[src/rtl/avl_vlb_arbiter2_if.sv]
// ---------------------------------------------------------------------------
// avl_vlb_arbiter2_if
//
// Avalon-MM variable-length-burst bus bundle used by avl_vlb_arbiter2.
//
// Modports:
//   master : the side that issues commands
//            (drives address/burstcount/write/read/writedata,
//             receives readdata/readdatavalid/waitrequest)
//   slave  : the side that accepts commands (mirror of master)
//
// Parameters:
//   DWIDTH  data width
//   AWIDTH  address width
//   BWIDTH  burstcount width
// ---------------------------------------------------------------------------
interface avl_vlb_arbiter2_if #(
  parameter int DWIDTH = 8,
  parameter int AWIDTH = 8,
  parameter int BWIDTH = 8
);
  logic [AWIDTH-1:0] address;
  logic [BWIDTH-1:0] burstcount;
  logic              write;
  logic              read;
  logic [DWIDTH-1:0] writedata;
  logic [DWIDTH-1:0] readdata;
  logic              readdatavalid;
  logic              waitrequest;

  modport master (
    output address, burstcount, write, read, writedata,
    input  readdata, readdatavalid, waitrequest
  );

  modport slave (
    input  address, burstcount, write, read, writedata,
    output readdata, readdatavalid, waitrequest
  );
endinterface

[src/rtl/avl_vlb_arbiter2.sv]
// ---------------------------------------------------------------------------
// avl_vlb_arbiter2
//
// Shares one Avalon-MM variable-length-burst slave between two Avalon-MM
// masters. Grants are burst-locked: a write burst owns the shared port until
// its last beat is accepted, a read burst owns it only for its command cycle.
// Read responses are steered back to the issuing port through an in-order
// tracking FIFO, so up to MAXPENDING read bursts can be outstanding.
//
// Ports:
//   clk    in   single clock, rising edge
//   reset  in   asynchronous, active-high reset
//   avs0   slave modport  - upstream port 0 (command in, response out)
//   avs1   slave modport  - upstream port 1 (command in, response out)
//   avm    master modport - shared downstream command/response
//
// Parameters:
//   DWIDTH      data width
//   AWIDTH      address width
//   BWIDTH      burstcount width (legal burstcount 1..2**(BWIDTH-1))
//   MAXPENDING  read-tracking FIFO depth, power of two, >= 2
//
// Configuration macro:
//   AVL_VLB_ARBITER_FIXPRIO_EN  defined   -> port 0 wins every tie
//                               undefined -> round-robin on ties (default)
// ---------------------------------------------------------------------------
module avl_vlb_arbiter2 #(
  parameter int DWIDTH     = 8,
  parameter int AWIDTH     = 8,
  parameter int BWIDTH     = 8,
  parameter int MAXPENDING = 4
) (
  input  logic               clk,
  input  logic               reset,
  avl_vlb_arbiter2_if.slave  avs0,
  avl_vlb_arbiter2_if.slave  avs1,
  avl_vlb_arbiter2_if.master avm
);

  localparam int PW = $clog2(MAXPENDING);

  typedef enum logic [1:0] {IDLE, CMD, WBURST} state_t;

  // Arbitration state
  state_t            r_state;
  logic              r_gnt;
  logic [BWIDTH-1:0] r_beats;

  // Read-tracking FIFO: pointers carry one extra wrap bit for full/empty
  logic [PW:0]       r_wp;
  logic [PW:0]       r_rp;
  logic [BWIDTH-1:0] r_rcnt;
  logic              r_fid  [MAXPENDING];
  logic [BWIDTH-1:0] r_fcnt [MAXPENDING];

  logic              w_req0;
  logic              w_req1;
  logic              w_tie_gnt;
  logic              w_nxt_gnt;
  logic [AWIDTH-1:0] w_sel_addr;
  logic [BWIDTH-1:0] w_sel_bc;
  logic [BWIDTH-1:0] w_bc_eff;
  logic [DWIDTH-1:0] w_sel_wdata;
  logic              w_sel_read;
  logic              w_sel_write;
  logic              w_full;
  logic              w_empty;
  logic              w_avm_read;
  logic              w_avm_write;
  logic              w_wait_g;
  logic              w_rd_acc;
  logic              w_wr_acc;
  logic              w_last_beat;
  logic              w_done;
  logic              w_head_id;
  logic [BWIDTH-1:0] w_head_cnt;
  logic              w_rdv;
  logic              w_pop;
  logic              w_push;

  assign w_req0 = avs0.read | avs0.write;
  assign w_req1 = avs1.read | avs1.write;

  // Tie-break source. In fixed-priority builds the round-robin pointer does
  // not exist at all.
`ifdef AVL_VLB_ARBITER_FIXPRIO_EN
  assign w_tie_gnt = 1'b0;
`else
  logic r_last;

  // Points at the port that most recently completed a command; resets to 1
  // so port 0 wins the first tie.
  always_ff @(posedge clk or posedge reset) begin
    if (reset) begin
      r_last <= 1'b1;
    end else if (w_done) begin
      r_last <= r_gnt;
    end
  end

  assign w_tie_gnt = ~r_last;
`endif

  assign w_nxt_gnt = (w_req0 & w_req1) ? w_tie_gnt : w_req1;

  // Command path mux, selected by the registered grant
  assign w_sel_addr  = r_gnt ? avs1.address    : avs0.address;
  assign w_sel_bc    = r_gnt ? avs1.burstcount : avs0.burstcount;
  assign w_sel_wdata = r_gnt ? avs1.writedata  : avs0.writedata;
  assign w_sel_read  = r_gnt ? avs1.read       : avs0.read;
  assign w_sel_write = r_gnt ? avs1.write      : avs0.write;

  // A burstcount of 0 behaves as a single beat
  assign w_bc_eff = (w_sel_bc == '0) ? BWIDTH'(1) : w_sel_bc;

  assign w_empty = (r_wp == r_rp);
  assign w_full  = (r_wp[PW] != r_rp[PW]) && (r_wp[PW-1:0] == r_rp[PW-1:0]);

  // Command qualification. A read wins over a simultaneous write on the
  // granted port in CMD so the slave never sees both strobes; reads are
  // blocked while the tracking FIFO has no room, and ignored inside a write
  // burst.
  always_comb begin
    w_avm_read  = 1'b0;
    w_avm_write = 1'b0;
    w_wait_g    = 1'b1;
    w_rd_acc    = 1'b0;
    w_wr_acc    = 1'b0;
    case (r_state)
      CMD: begin
        w_avm_read  = w_sel_read & ~w_full;
        w_avm_write = w_sel_write & ~w_sel_read;
        w_wait_g    = avm.waitrequest | (w_sel_read & w_full);
        w_rd_acc    = w_avm_read & ~avm.waitrequest;
        w_wr_acc    = w_avm_write & ~avm.waitrequest;
      end
      WBURST: begin
        w_avm_write = w_sel_write;
        w_wait_g    = avm.waitrequest;
        w_wr_acc    = w_sel_write & ~avm.waitrequest;
      end
      default: begin
      end
    endcase
  end

  // In CMD the last beat is a single-beat write; in WBURST it is the beat
  // seen with one beat remaining.
  assign w_last_beat = (r_state == CMD) ? (w_bc_eff == BWIDTH'(1))
                                        : (r_beats == BWIDTH'(1));
  assign w_done      = w_rd_acc | (w_wr_acc & w_last_beat);

  // Shared command outputs
  assign avm.address    = w_sel_addr;
  assign avm.burstcount = w_sel_bc;
  assign avm.writedata  = w_sel_wdata;
  assign avm.read       = w_avm_read;
  assign avm.write      = w_avm_write;

  // Only the granted port ever sees waitrequest low
  assign avs0.waitrequest = r_gnt ? 1'b1     : w_wait_g;
  assign avs1.waitrequest = r_gnt ? w_wait_g : 1'b1;

  // --- Arbitration FSM ---
  always_ff @(posedge clk or posedge reset) begin
    if (reset) begin
      r_state <= IDLE;
      r_gnt   <= 1'b0;
      r_beats <= '0;
    end else begin
      case (r_state)
        IDLE: begin
          if (w_req0 | w_req1) begin
            r_gnt   <= w_nxt_gnt;
            r_state <= CMD;
          end
        end
        CMD: begin
          if (w_rd_acc) begin
            r_state <= IDLE;
          end else if (w_wr_acc) begin
            if (w_last_beat) begin
              r_state <= IDLE;
            end else begin
              r_beats <= w_bc_eff - BWIDTH'(1);
              r_state <= WBURST;
            end
          end
        end
        WBURST: begin
          if (w_wr_acc) begin
            if (w_last_beat) begin
              r_state <= IDLE;
            end else begin
              r_beats <= r_beats - BWIDTH'(1);
            end
          end
        end
        default: r_state <= IDLE;
      endcase
    end
  end

  // --- Read return routing ---
  assign w_head_id  = r_fid[r_rp[PW-1:0]];
  assign w_head_cnt = r_fcnt[r_rp[PW-1:0]];

  // Beats arriving with nothing outstanding are dropped
  assign w_rdv  = avm.readdatavalid & ~w_empty;
  assign w_pop  = w_rdv & ((r_rcnt + BWIDTH'(1)) == w_head_cnt);
  assign w_push = w_rd_acc;

  assign avs0.readdata      = avm.readdata;
  assign avs1.readdata      = avm.readdata;
  assign avs0.readdatavalid = w_rdv & ~w_head_id;
  assign avs1.readdatavalid = w_rdv &  w_head_id;

  // FIFO control; push is already suppressed when full, so push and pop in
  // the same cycle only happen with room to spare.
  always_ff @(posedge clk or posedge reset) begin
    if (reset) begin
      r_wp   <= '0;
      r_rp   <= '0;
      r_rcnt <= '0;
    end else begin
      if (w_push) begin
        r_wp <= r_wp + 1'b1;
      end
      if (w_pop) begin
        r_rp   <= r_rp + 1'b1;
        r_rcnt <= '0;
      end else if (w_rdv) begin
        r_rcnt <= r_rcnt + BWIDTH'(1);
      end
    end
  end

  // FIFO storage: contents are only meaningful between the pointers
  always_ff @(posedge clk) begin
    if (w_push) begin
      r_fid[r_wp[PW-1:0]]  <= r_gnt;
      r_fcnt[r_wp[PW-1:0]] <= w_bc_eff;
    end
  end

endmodule

[src/flat_wrapper.sv]
// flat-port wrapper written by rule: the top's interface ports become plain ports
module avl_vlb_arbiter2_flat 
#(
  parameter int DWIDTH     = 8,
  parameter int AWIDTH     = 8,
  parameter int BWIDTH     = 8,
  parameter int MAXPENDING = 4
)
  (clk, reset, avs0_address, avs0_burstcount, avs0_write, avs0_read, avs0_writedata, avs0_readdata, avs0_readdatavalid, avs0_waitrequest, avs1_address, avs1_burstcount, avs1_write, avs1_read, avs1_writedata, avs1_readdata, avs1_readdatavalid, avs1_waitrequest, avm_address, avm_burstcount, avm_write, avm_read, avm_writedata, avm_readdata, avm_readdatavalid, avm_waitrequest);
  avl_vlb_arbiter2_if #(.DWIDTH(DWIDTH), .AWIDTH(AWIDTH), .BWIDTH(BWIDTH)) avs0_i ();
  avl_vlb_arbiter2_if #(.DWIDTH(DWIDTH), .AWIDTH(AWIDTH), .BWIDTH(BWIDTH)) avs1_i ();
  avl_vlb_arbiter2_if #(.DWIDTH(DWIDTH), .AWIDTH(AWIDTH), .BWIDTH(BWIDTH)) avm_i ();
  input  logic clk;
  input  logic reset;
  input wire logic [$bits(avs0_i.address)-1:0] avs0_address;
  input wire logic [$bits(avs0_i.burstcount)-1:0] avs0_burstcount;
  input wire logic [$bits(avs0_i.write)-1:0] avs0_write;
  input wire logic [$bits(avs0_i.read)-1:0] avs0_read;
  input wire logic [$bits(avs0_i.writedata)-1:0] avs0_writedata;
  output wire logic [$bits(avs0_i.readdata)-1:0] avs0_readdata;
  output wire logic [$bits(avs0_i.readdatavalid)-1:0] avs0_readdatavalid;
  output wire logic [$bits(avs0_i.waitrequest)-1:0] avs0_waitrequest;
  input wire logic [$bits(avs1_i.address)-1:0] avs1_address;
  input wire logic [$bits(avs1_i.burstcount)-1:0] avs1_burstcount;
  input wire logic [$bits(avs1_i.write)-1:0] avs1_write;
  input wire logic [$bits(avs1_i.read)-1:0] avs1_read;
  input wire logic [$bits(avs1_i.writedata)-1:0] avs1_writedata;
  output wire logic [$bits(avs1_i.readdata)-1:0] avs1_readdata;
  output wire logic [$bits(avs1_i.readdatavalid)-1:0] avs1_readdatavalid;
  output wire logic [$bits(avs1_i.waitrequest)-1:0] avs1_waitrequest;
  output wire logic [$bits(avm_i.address)-1:0] avm_address;
  output wire logic [$bits(avm_i.burstcount)-1:0] avm_burstcount;
  output wire logic [$bits(avm_i.write)-1:0] avm_write;
  output wire logic [$bits(avm_i.read)-1:0] avm_read;
  output wire logic [$bits(avm_i.writedata)-1:0] avm_writedata;
  input wire logic [$bits(avm_i.readdata)-1:0] avm_readdata;
  input wire logic [$bits(avm_i.readdatavalid)-1:0] avm_readdatavalid;
  input wire logic [$bits(avm_i.waitrequest)-1:0] avm_waitrequest;
  assign avs0_i.address = avs0_address;
  assign avs0_i.burstcount = avs0_burstcount;
  assign avs0_i.write = avs0_write;
  assign avs0_i.read = avs0_read;
  assign avs0_i.writedata = avs0_writedata;
  assign avs0_readdata = avs0_i.readdata;
  assign avs0_readdatavalid = avs0_i.readdatavalid;
  assign avs0_waitrequest = avs0_i.waitrequest;
  assign avs1_i.address = avs1_address;
  assign avs1_i.burstcount = avs1_burstcount;
  assign avs1_i.write = avs1_write;
  assign avs1_i.read = avs1_read;
  assign avs1_i.writedata = avs1_writedata;
  assign avs1_readdata = avs1_i.readdata;
  assign avs1_readdatavalid = avs1_i.readdatavalid;
  assign avs1_waitrequest = avs1_i.waitrequest;
  assign avm_address = avm_i.address;
  assign avm_burstcount = avm_i.burstcount;
  assign avm_write = avm_i.write;
  assign avm_read = avm_i.read;
  assign avm_writedata = avm_i.writedata;
  assign avm_i.readdata = avm_readdata;
  assign avm_i.readdatavalid = avm_readdatavalid;
  assign avm_i.waitrequest = avm_waitrequest;
  avl_vlb_arbiter2 #(.DWIDTH(DWIDTH), .AWIDTH(AWIDTH), .BWIDTH(BWIDTH), .MAXPENDING(MAXPENDING)) u_core (.clk(clk), .reset(reset), .avs0(avs0_i), .avs1(avs1_i), .avm(avm_i));
endmodule
[config.mk]
export PLATFORM = ihp-sg13g2
export DESIGN_NAME = avl_vlb_arbiter2_flat
export DESIGN_NICKNAME = d
export VERILOG_FILES = /design/src/rtl/avl_vlb_arbiter2_if.sv /design/src/rtl/avl_vlb_arbiter2.sv /design/src/flat_wrapper.sv
export SDC_FILE = /design/constraint.sdc
export NUM_CORES = 1
export LEC_CHECK = 0
export ABC_CLOCK_PERIOD_IN_PS = 2700
export BUFFER_PORTS_ARGS = -buffer_cell sg13g2_buf_4
export CAP_MARGIN = 40
export CORE_MARGIN = 22
export CORE_UTILIZATION = 38
export DETAILED_ROUTE_END_ITERATION = 10
export PLACE_DENSITY_LB_ADDON = 0.3
export SYNTH_ARGS = -nofsm -noshare
export SYNTH_HDL_FRONTEND = slang
export SYNTH_SLANG_ARGS = --single-unit
[constraint.sdc]
create_clock -name clk -period 2.7 [get_ports clk]
set_input_delay 0.81 -clock clk [delete_from_list [all_inputs] [get_ports clk]]
set_output_delay 0.81 -clock clk [all_outputs]
set_load 0.01 [all_outputs]
==> results of run 1 <==
tightest hold or removal path, cell delays in order (launching register included):
cell	delay (ns)
dfrbpq_1	0.18
nand2_1	0.04
o21ai_1	0.04
flip-flops by register name, summed over array words and instances (netlist names):
signal / flops
u_core.r_fcnt: 32
u_core.r_beats: 8
u_core.r_rcnt: 8
u_core.r_fid: 4
u_core.r_rp: 3
u_core.r_wp: 3
u_core.r_state: 2
u_core.r_gnt: 1
u_core.r_last: 1
worst paths after layout:
kind | endpoint | from | slack, ns | cells past startpoint
max in group asynchronous | u_core.r_rp[2] | reset | 1.54 | 3
min in group asynchronous | u_core.r_rcnt[2] | reset | 0.87 | 2
min | u_core.r_last | u_core.r_last | 0.29 | 2
max | avm_burstcount[3] | u_core.r_gnt | 0.48 | 4
max reg2reg | u_core.r_rp[0] | u_core.r_rp[0] | 0.77 | 8
min reg2reg | u_core.r_last | u_core.r_last | 0.29 | 2
routing by layer:
layer   track usage [%]  share of wire (%)
Metal2             14.1                 53
Metal3             9.69                 47
Metal4           0.0407               0.49
Metal5                0                  0
cell type report:
class | count | area, um2 | area share [%]
inverter | 11 | 59.9 | 0.694
clock buffer | 17 | 392 | 4.54
multi-input combinational | 271 | 3480 | 40.3
tie | 36 | 261 | 3.03
timing repair buffer | 107 | 1400 | 16.2
clock inverter | 2 | 10.9 | 0.126
sequential | 62 | 3040 | 35.2
layout by cell type, fill, tap and decap left out, types with 2 or more instances in the layout:
cell and instances:
buf_8 16, nor3_1 12, xor2_1 8, inv_1 13, a21oi_1 18, tiehi 36
a22oi_1 2, nand2_1 22, nand4_1 3, o21ai_1 32, nor2_1 22, buf_1 21
or2_1 5, xnor2_1 13, and2_1 7, nand3b_1 5, dfrbpq_1 62, nand2_2 2
or3_1 4, a221oi_1 2, nor2b_1 5, mux2_1 66, nand2b_1 12, buf_4 86
a21o_1 3, and4_1 2, nand3_1 8, mux4_1 9, nor4_1 4
logic make-up (layout without fill, tap and decap cells):
kind of cell    count (synthesis)  in the layout  share of synthesized area [%]
compound gates                 57             57                           7.49
simple gates                  117            117                           14.8
xor+xnor                       21             21                           4.21
buf+inv                        73            137                           9.97
flops                          62             62                           41.9
other cells                     1             36                          0.100
mux                            76             76                           21.5
power by group:
part	switching, mW	internal (mW)
Clock	0.251	0.448
Combinational	0.583	0.822
Sequential	0.214	1.80
Total	1.05	3.07
per-stage QoR:
stage,cells,total power [mW],setup slack (ns),hold slack [ns],area (um2)
after detailed placement,487,3.45,0.376,0.283,8230
after CTS,506,4.16,0.456,0.290,8630
after floorplan,442,3.13,0.677,0.262,7500
after global placement,487,3.41,0.432,0.275,8230
after global routing,506,4.35,0.336,0.306,8630
final,506,4.12,0.484,0.288,8630
==> summary.md, run 1 <==
| Metric | Value |
|---|---|
| Outcome | `finished with violations` |
| Failing checks | `max-fanout violations` |
| Share of the clock period used by the worst path | `approximately 80%` |
| GRT Resource Usage Total | `approximately 5.8%` |
| Pre-Repair DR Iteration Count | `4` |
| Max cap viols | `0` |
| Metal4 wire length | `68 um` |
| Clock skew | `0.00293 ns` |
| Clk slew on worst S/H paths | `0.03 ns` |
| WL final | `13800 um` |
| Post CTS Setup Buffer Count | `0` |
| Top FF cell, synth | `dfrbpq_1` |
| Final Max Tran Viols | `0` |
| Post-CTS sizing | `0` |
| Metal3 WL | `approximately 6400 um` |
| Final ANT Viol Nets | `0` |
| Remaining routing DRC violations | `0` |
| Area share of the largest cell type after synthesis | `41.9%` |
| Cell variety after synth | `35` |
| Core Util, Final | `between 40% and 50%` |
| WS Path Type | `flop to primary output` |
| CTS tree | `built` |
| H-tree depth | `4` |
| Most common cell in the synthesized netlist | `mux2_1` |
| Fraction of layout cells with a size suffix above 1 | `21.5%` |
| DIE AREA | `33100 um2` |
| DP HPWL | `11300 um` |
| Initial antenna violation count | `0` |
| Sequential element share of the synthesized area | `between 40% and 50%` |
| Cell family with most CP delay | `buffers and inverters` |
| Most used cell, CP | `buf_1` |
| Min cycle time layout | `2.22 ns` |
| Row Count | `36` |
| Top-Level Pins | `110` |
| Post-Syn Instances | `407` |
| Mapped cell area | `7240 um2` |
| Synth top area cells | `dfrbpq_1 42%, mux2_1 17%, mux4_1 4.7%` |
| Clk Latency, worst-skew pair | `0.33 ns` |
| Worst Path Max Fanout | `8` |
| Relative slew slack | `86.0%` |
| CP max stage cell | `mux2_1` |
| Endpoint class of the critical path | `primary output` |
| CTS sink count | `62` |
| First-pass GRT wire length | `21800 um` |
| Buffer and inverter count on the worst path | `3` |
| #FFs+latches synth | `62` |
| Critical path, cell by cell | `buf_1 > buf_1 > mux2_1 > buf_4` |
| P_leak | `688 nW` |
| Die H | `182 um` |
| Initial Util | `38.6%` |
| Vias in the first global route | `3215` |
| CTS Hold Bufs | `0` |
| Req. time, crit path | `1.89 ns` |
| Hold Path Class | `flop to flop` |
| Unrepaired setup endpoints after global routing | `false` |
| Worst vdd ir | `4720 uV` |
| TNS Setup | `0 ns` |
| Post-DR wirelength/cell | `27.2 um` |
| Area leader, netlist | `dfrbpq_1` |
| Via count | `2930` |
| Placeable Area | `between 15000 and 20000 um2` |
| P&R area growth vs syn | `19.2%` |
| N_taps | `0` |
| Fmax | `451 MHz` |
| Ant diodes | `0` |
| IO Port Bufs | `between 80 and 90` |
| Startpoint Class | `flop` |
| Root Buffer | `buf_4` |
| Largest net degree at the start of global routing | `17` |
| Largest stage delay, worst path | `0.32 ns` |
| Commonest cells post-synth | `66 x mux2_1, 62 x dfrbpq_1, 36 x buf_1, 32 x o21ai_1` |
| Iter 0 DRT Violations | `108` |
| Clk buf depth | `2` |
| WL Metal2 | `7260 um` |
| Slew @ Worst Pin | `0.351 ns` |
| Final-report setup violation count | `0` |
| Pwr Density | `477 nW/um2` |
| Total CTS buffers | `17` |
| Fill count | `roughly 1100` |
| Gpl congestion | `0.596` |
| Max-fanout violation count | `1` |
| Hold Fails Final Rpt | `0` |
| GRT overflow | `0` |
| Nets | `570` |
| CP arrival | `between 1 and 1.5 ns` |
| Vias per cell | `5.79` |
| Die Span X | `between 150 and 200 um` |
| Syn avg cell area | `17.8 um2` |
| Synth warn | `1` |
(Power assumes the default switching activity.)
==> run 2: changes to the inputs <==
ABC_AREA = 1   (was not set)
ABC_CLOCK_PERIOD_IN_PS = 2300   (was 2700)
clock period = 2.3 ns   (was 2.7 ns; I/O delays follow)
==> summary.md, run 2 <==
| Metric | Value |
|---|---|
| Share of the clock period used by the worst path | `93.1%` |
| Post-Place Worst Slack | `0.257 ns (-0.119 ns)` |
| Hold Path Class | `flop to flop` |
| Startpoint Class | `flop` |
| Clock skew | `0.00718 ns (+0.00425 ns)` |
| DP HPWL | `13900 um (+23%)` |
| Sequential element share of the synthesized area | `39.9% (-2.0 points)` |
| DIE AREA | `34400 um2 (+3.8%)` |
| Vias in the first global route | `3819 (+19%)` |
| Unrepaired setup endpoints after global routing | `false` |
| Hold Path Origin | `u_core.r_rcnt[3]` |
| Cell variety after synth | `30 (-14%)` |
| CTS sink count | `62 (unchanged)` |
| P&R area growth vs syn | `26.2%` |
| Endpoint class of the critical path | `primary output` |
| Commonest non-fill, non-tap cell in the layout | `nand2_1` |
| Syn avg cell area | `12.9 um2 (-27%)` |
| Max-fanout violation count | `1 (unchanged)` |
| Fmax | `467 MHz` |
| WS Path Type | `flop to primary output` |
| CTS Hold Bufs | `0 (unchanged)` |
| Via count | `3798 (+30%)` |
| Post-CTS sizing | `0 (unchanged)` |
| Multi-input logic area | `3680 um2 (+5.7%)` |
| Top FF cell, synth | `dfrbpq_1` |
| Outcome | `finished with violations` |
| Area share of the largest cell type after synthesis | `39.9% (-2.0 points)` |
| Initial Util | `38.6% (-0.082 points)` |
| Top-Level Pins | `110 (unchanged)` |
| Most common cell in the synthesized netlist | `nand2_1` |
| Largest stage delay, worst path | `0.28 ns (-0.04 ns)` |
| IO Port Bufs | `85 (unchanged)` |
| Commonest cells post-synth | `130 x nand2_1, 85 x nor2_1, 62 x dfrbpq_1, 61 x inv_1, 39 x a21oi_1` |
| Final Max Tran Viols | `0 (unchanged)` |
| Synth warn | `1 (unchanged)` |
| Iter 0 DRT Violations | `132 (+22%)` |
| Reg-to-Reg Start | `u_core.r_rp[0]` |
| Area leader, netlist | `dfrbpq_1` |
| Reg2Reg Depth | `14 (+6)` |
| Initial antenna violation count | `0 (unchanged)` |
| R2R Setup Slk | `0.46 ns (-0.31 ns)` |
| Failing checks | `max-fanout violations` |
| Hold Crit Endpoint | `u_core.r_rcnt[3]` |
| Hold depth | `2 (unchanged)` |
| #FFs+latches synth | `62 (unchanged)` |
| Final-report setup violation count | `0 (unchanged)` |
| TNS Setup | `0 ns (unchanged)` |
| Final Power | `5.85 mW (+42%)` |
| GRT Resource Usage Total | `6.72% (+0.88 points)` |
| Fraction of layout cells with a size suffix above 1 | `16.3% (-5.3 points)` |
| Most frequent cells in the layout | `130 x nand2_1, 85 x nor2_1, 85 x buf_4` |
| Final WS setup | `0.159 ns (-0.325 ns)` |
| Placeable Area | `19700 um2 (+5.3%)` |
| Synth top area cells | `dfrbpq_1 40%, nand2_1 12%, nor2_1 8.1%` |
| Pre-Repair DR Iteration Count | `4 (unchanged)` |
| Remaining routing DRC violations | `0 (unchanged)` |
| P_leak | `694 nW (+0.92%)` |
| Cell family with most CP delay | `buffers and inverters` |
| Total CTS buffers | `17 (unchanged)` |
| Largest net degree at the start of global routing | `17 (unchanged)` |
| Post CTS Setup Buffer Count | `0 (unchanged)` |
| Die H | `186 um (+1.9%)` |
| Reg area | `3040 um2 (unchanged)` |
| Post-DR wirelength/cell | `23.1 um (-15%)` |
| Final Non-Filler Cells | `713 (+41%)` |
| Root Buffer | `buf_8` |
| Post-Syn Instances | `588 (+44%)` |
| Nets | `777 (+36%)` |
| Fill count | `1178 (+6.4%)` |
| WL final | `16500 um (+20%)` |
| Ant diodes | `0 (unchanged)` |
| Mapped cell area | `7610 um2 (+5.1%)` |
| Clk slew on worst S/H paths | `0.03 ns (about the same)` |
| Die Span X | `186 um (+1.9%)` |
| Hold Fails Final Rpt | `0 (unchanged)` |
| Worst vdd ir | `21700 uV (+360%)` |
| Critical path, cell by cell | `buf_1 > xnor2_1 > nand2_1 > nor2_1 > nor2b_2 > inv_1 > nor2_1 > buf_4` |
| Number of flip-flops in the largest register | `32 (unchanged)` |
| CTS tree | `built` |
| CP arrival | `1.45 ns (+0.04 ns)` |
| Row Count | `37 (+2.8%)` |
| Final ANT Viol Nets | `0 (unchanged)` |
| Pwr Density | `610 nW/um2 (+28%)` |
| Buffer and inverter count on the worst path | `3 (unchanged)` |
| First-pass GRT wire length | `25600 um (+18%)` |
| N_taps | `0 (unchanged)` |
| Most used cell, CP | `nor2_1` |
| Gpl congestion | `0.607 (+1.8%)` |
| Worst Path Max Fanout | `7 (-1)` |
| Relative slew slack | `83.4% (-2.6 points)` |
| CP max stage cell | `dfrbpq_1` |
| R2r endpoint | `u_core.r_rcnt[4]` |
| Vias per cell | `5.33 (-8.0%)` |
| Req. time, crit path | `1.61 ns (-0.28 ns)` |
| GRT overflow | `0 (unchanged)` |
| Core Util, Final | `48.6% (+2.6 points)` |
| Min cycle time layout | `~2.1 ns` |
| Placed Cells | `694 (+43%)` |
| Clk buf depth | `2 (unchanged)` |
| H-tree depth | `4 (unchanged)` |
| Slew @ Worst Pin | `0.416 ns (+0.0658 ns)` |
| Clk Latency, worst-skew pair | `0.29 ns (-0.04 ns)` |
| Max cap viols | `0 (unchanged)` |
[run 2: changes by cell type after synthesis, sizes merged, moves of 9 or more]
cell / change
a21oi: +23
buf: -12
inv: +51
mux2: -48
mux4: -9
nand2: +108
nand3: +24
nor2: +64
nor2b: +10
[run 2: area by class of cell]
cell class	count	share of cell area, %
inverters	62	3.53
clock inverters	2	0.113
flip-flops and latches	62	31.6
repair buffers	121	15.9
tie cells	36	2.72
multi-input cells	413	38.3
clock buffers	17	7.80
[run 2: worst max path at each step]
stage	depth (start not counted)	slack, ns	to	start
floorplan	4	0.46	avs1_readdatavalid	avm_readdatavalid
global placement	9	0.31	u_core.r_wp[2]	avs0_read
detailed placement	10	0.26	u_core.r_fid[3]	avs0_read
CTS	8	0.15	avs1_readdatavalid	u_core.r_rp[1]
global route	8	0.04	avs1_readdatavalid	u_core.r_rp[1]
finish	8	0.16	avs1_readdatavalid	u_core.r_rp[1]
[run 2: logic make-up (layout without fill, tap and decap cells)]
| logic type | after synthesis | after routing | share of synthesized area (%) |
|---|---|---|---|
| other | 1 | 36 | 0.0954 |
| AO/OA/AOI/OAI | 79 | 79 | 9.66 |
| flip-flops | 62 | 62 | 39.9 |
| buffers and inverters | 112 | 202 | 11.7 |
| multiplexers | 19 | 19 | 4.53 |
| XOR/XNOR | 16 | 16 | 3.05 |
| AND/OR/NAND/NOR | 299 | 299 | 31.1 |
[run 2: power breakdown]
part           switching (mW)  internal (mW)
Sequential              0.211           2.14
Combinational            1.16          0.910
Clock                   0.397           1.04
Total                    1.77           4.09
[run 2: layer usage]
| layer | vias up | track usage, % | wire length (um) |
|---|---|---|---|
| Metal5 | - | 0 | 0 |
| Metal4 | 0 | 0.0133 | 322 |
| Metal3 | 62 | 10.8 | 7380 |
| Metal2 | 1636 | 16.7 | 8760 |
| Metal1 | 2100 | - | - |
[run 2: worst register-to-register path: stages, from the launching register on]
cell      delay [ns]
dfrbpq_1        0.24
buf_1           0.15
inv_1           0.13
nand2_1         0.21
nor2b_1         0.09
nor2_1          0.08
nand2_1         0.06
nand2_1         0.06
nand2_1         0.04
nand3_1         0.08
nor2_1          0.07
nand3_1         0.23
buf_1           0.18
nand2_1         0.05
nand2_1         0.05
[run 2: metrics by stage]
stage,area [um2],hold slack (ns)
after floorplan,7860,0.264
after global placement,8840,0.274
after detailed placement,8840,0.286
after CTS,9600,0.294
after global routing,9600,0.302
final,9600,0.297
==> run 3: changes to the inputs <==
BUFFER_PORTS_ARGS = not set   (was -buffer_cell sg13g2_buf_4)
DONT_BUFFER_PORTS = 1   (was not set)
==> summary.md, run 3 (same netlist as run 2, synthesis figures left out) <==
| Metric | Value |
|---|---|
| Via count | `3548 (-6.6%)` |
| Largest stage delay, worst path | `0.25 ns (-0.03 ns)` |
| Die H | `186 um (unchanged)` |
| CP arrival | `1.39 ns (-0.06 ns)` |
| Relative slew slack | `81.7% (-1.7 points)` |
| Metal4 wire length | `245 um (-24%)` |
| Initial Util | `38.6% (unchanged)` |
| Top-Level Pins | `110 (unchanged)` |
| Failing checks | `max-fanout violations` |
| TNS Setup | `0 ns (unchanged)` |
| Startpoint Class | `flop` |
| Final Non-Filler Cells | `625 (-12%)` |
| Iter 0 DRT Violations | `159 (+20%)` |
| Placed Cells | `606 (-13%)` |
| H-tree depth | `4 (unchanged)` |
| Initial antenna violation count | `0 (unchanged)` |
| WS Path Type | `flop to primary output` |
| Placeable Area | `19700 um2 (unchanged)` |
| Fill count | `1250 (+6.1%)` |
| Multi-input logic area | `3680 um2 (unchanged)` |
| Reg area | `3040 um2 (unchanged)` |
| Req. time, crit path | `1.61 ns (about the same)` |
| DP HPWL | `12800 um (-7.8%)` |
| P&R area growth vs syn | `9.68%` |
| Endpoint class of the critical path | `primary output` |
| Largest net degree at the start of global routing | `17 (unchanged)` |
| Final Max Tran Viols | `0 (unchanged)` |
| Slew @ Worst Pin | `0.459 ns (+0.0421 ns)` |
| Max-fanout violation count | `1 (unchanged)` |
| Metal3 WL | `7010 um (-5.0%)` |
| GRT overflow | `0 (unchanged)` |
| Final ANT Viol Nets | `0 (unchanged)` |
| CTS tree | `built` |
| Clk Latency, worst-skew pair | `0.29 ns (about the same)` |
| IO Port Bufs | `0 (-100%)` |
| Pre-Repair DR Iteration Count | `4 (unchanged)` |
| Remaining routing DRC violations | `0 (unchanged)` |
| Total CTS buffers | `17 (unchanged)` |
| Clock skew | `0.00940 ns (+0.00222 ns)` |
| Min cycle time layout | `2.08 ns (-0.0616 ns)` |
| CTS sink count | `62 (unchanged)` |
| Fraction of layout cells with a size suffix above 1 | `4.96% (-11 points)` |
| Most frequent cells in the layout | `130 x nand2_1, 85 x nor2_1, 63 x inv_1` |
| Post CTS Setup Buffer Count | `0 (unchanged)` |
| CP max stage cell | `dfrbpq_1` |
| Die Span X | `186 um (unchanged)` |
| Max cap viols | `0 (unchanged)` |
| WL Metal2 | `8400 um (-4.1%)` |
| Clk buf depth | `2 (unchanged)` |
| Nets | `689 (-11%)` |
| Worst vdd ir | `27100 uV (+24%)` |
| Outcome | `finished with violations` |
| Number of flip-flops in the largest register | `32 (unchanged)` |
| Gpl congestion | `0.636 (+4.8%)` |
| Final-report setup violation count | `0 (unchanged)` |
| Post-DR wirelength/cell | `25.1 um (+8.5%)` |
| Pwr Density | `671 nW/um2 (+10%)` |
| Worst Path Max Fanout | `7 (unchanged)` |
| WL final | `15700 um (-4.9%)` |
| Vias in the first global route | `3571 (-6.5%)` |
| Critical path, cell by cell | `buf_1 > xnor2_1 > nand2_1 > nor2_1 > nor2b_2 > inv_1 > nor2_1` |
| Clk slew on worst S/H paths | `0.03 ns (about the same)` |
| First-pass GRT wire length | `24200 um (-5.5%)` |
| CTS Hold Bufs | `0 (unchanged)` |
| N_taps | `0 (unchanged)` |
| Fmax | `481 MHz (+3.0%)` |
| Ant diodes | `0 (unchanged)` |
| Share of the clock period used by the worst path | `90.4% (-2.7 points)` |
| Post-CTS sizing | `0 (unchanged)` |
| Commonest non-fill, non-tap cell in the layout | `nand2_1` |
| R2R Setup Slk | `0.47 ns (about the same)` |
| Unrepaired setup endpoints after global routing | `false` |
| P_leak | `750 nW (+8.0%)` |
| Vias per cell | `5.68 (+6.6%)` |
| Hold Path Class | `flop to flop` |
| Hold Fails Final Rpt | `0 (unchanged)` |
| Final Power | `5.60 mW (-4.4%)` |
| Row Count | `37 (unchanged)` |
| Most used cell, CP | `nor2_1` |
| GRT Resource Usage Total | `6.40% (-0.32 points)` |
| DIE AREA | `34400 um2 (unchanged)` |
| Root Buffer | `buf_8` |
## run 3: worst paths after layout
kind	depth (start not counted)	end	start
hold reg to reg	1	u_core.r_wp[2]	u_core.r_wp[2]
hold / removal	1	u_core.r_wp[2]	u_core.r_wp[2]
setup / recovery	7	avs1_readdatavalid	u_core.r_rp[0]
min in group asynchronous	1	u_core.r_wp[2]	reset
max in group asynchronous	2	u_core.r_rcnt[2]	reset
setup reg to reg	14	u_core.r_rcnt[1]	u_core.r_rp[0]
## run 3: through the flow
step,area (um2),hold slack (ns),setup WS [ns],util [%]
detailed placement,7590,0.277,0.285,38.4
global route,8350,0.291,0.0721,42.3
global placement,7590,0.274,0.338,38.4
CTS,8350,0.284,0.193,42.3
finish,8350,0.285,0.221,42.3
floorplan,7860,0.264,0.458,-
## run 3: final cells by class
class	count	share of cell area, %
Multi-Input combinational cell	413	44.0
Sequential cell	62	36.4
Clock buffer	17	8.98
Inverter	62	4.07
Timing Repair Buffer	33	3.26
Tie cell	36	3.13
Clock inverter	2	0.130
## run 3: where the power goes
| group | internal [mW] | switching (mW) | total, mW |
|---|---|---|---|
| combinational | 0.705 | 1.12 | 1.82 |
| clock | 1.04 | 0.390 | 1.43 |
| sequential | 2.14 | 0.206 | 2.34 |
| total | 3.88 | 1.71 | 5.60 |
## run 3: routing by layer
metal   vias up  global-route usage, %  share of wire, %
Metal5        -                      0                 0
Metal4        0                 0.0133               1.6
Metal3       58                   10.3                45
Metal2     1570                   16.0                54
Metal1     1920                      -                 -
## run 3: critical path: cells and delay by family, from the launching register on
| family | cells | cell delay (ns) |
|---|---|---|
| AND/OR/NAND/NOR | 4 | 0.40 |
| buffers and inverters | 2 | 0.31 |
| flip-flops | 1 | 0.25 |
| XOR/XNOR | 1 | 0.14 |
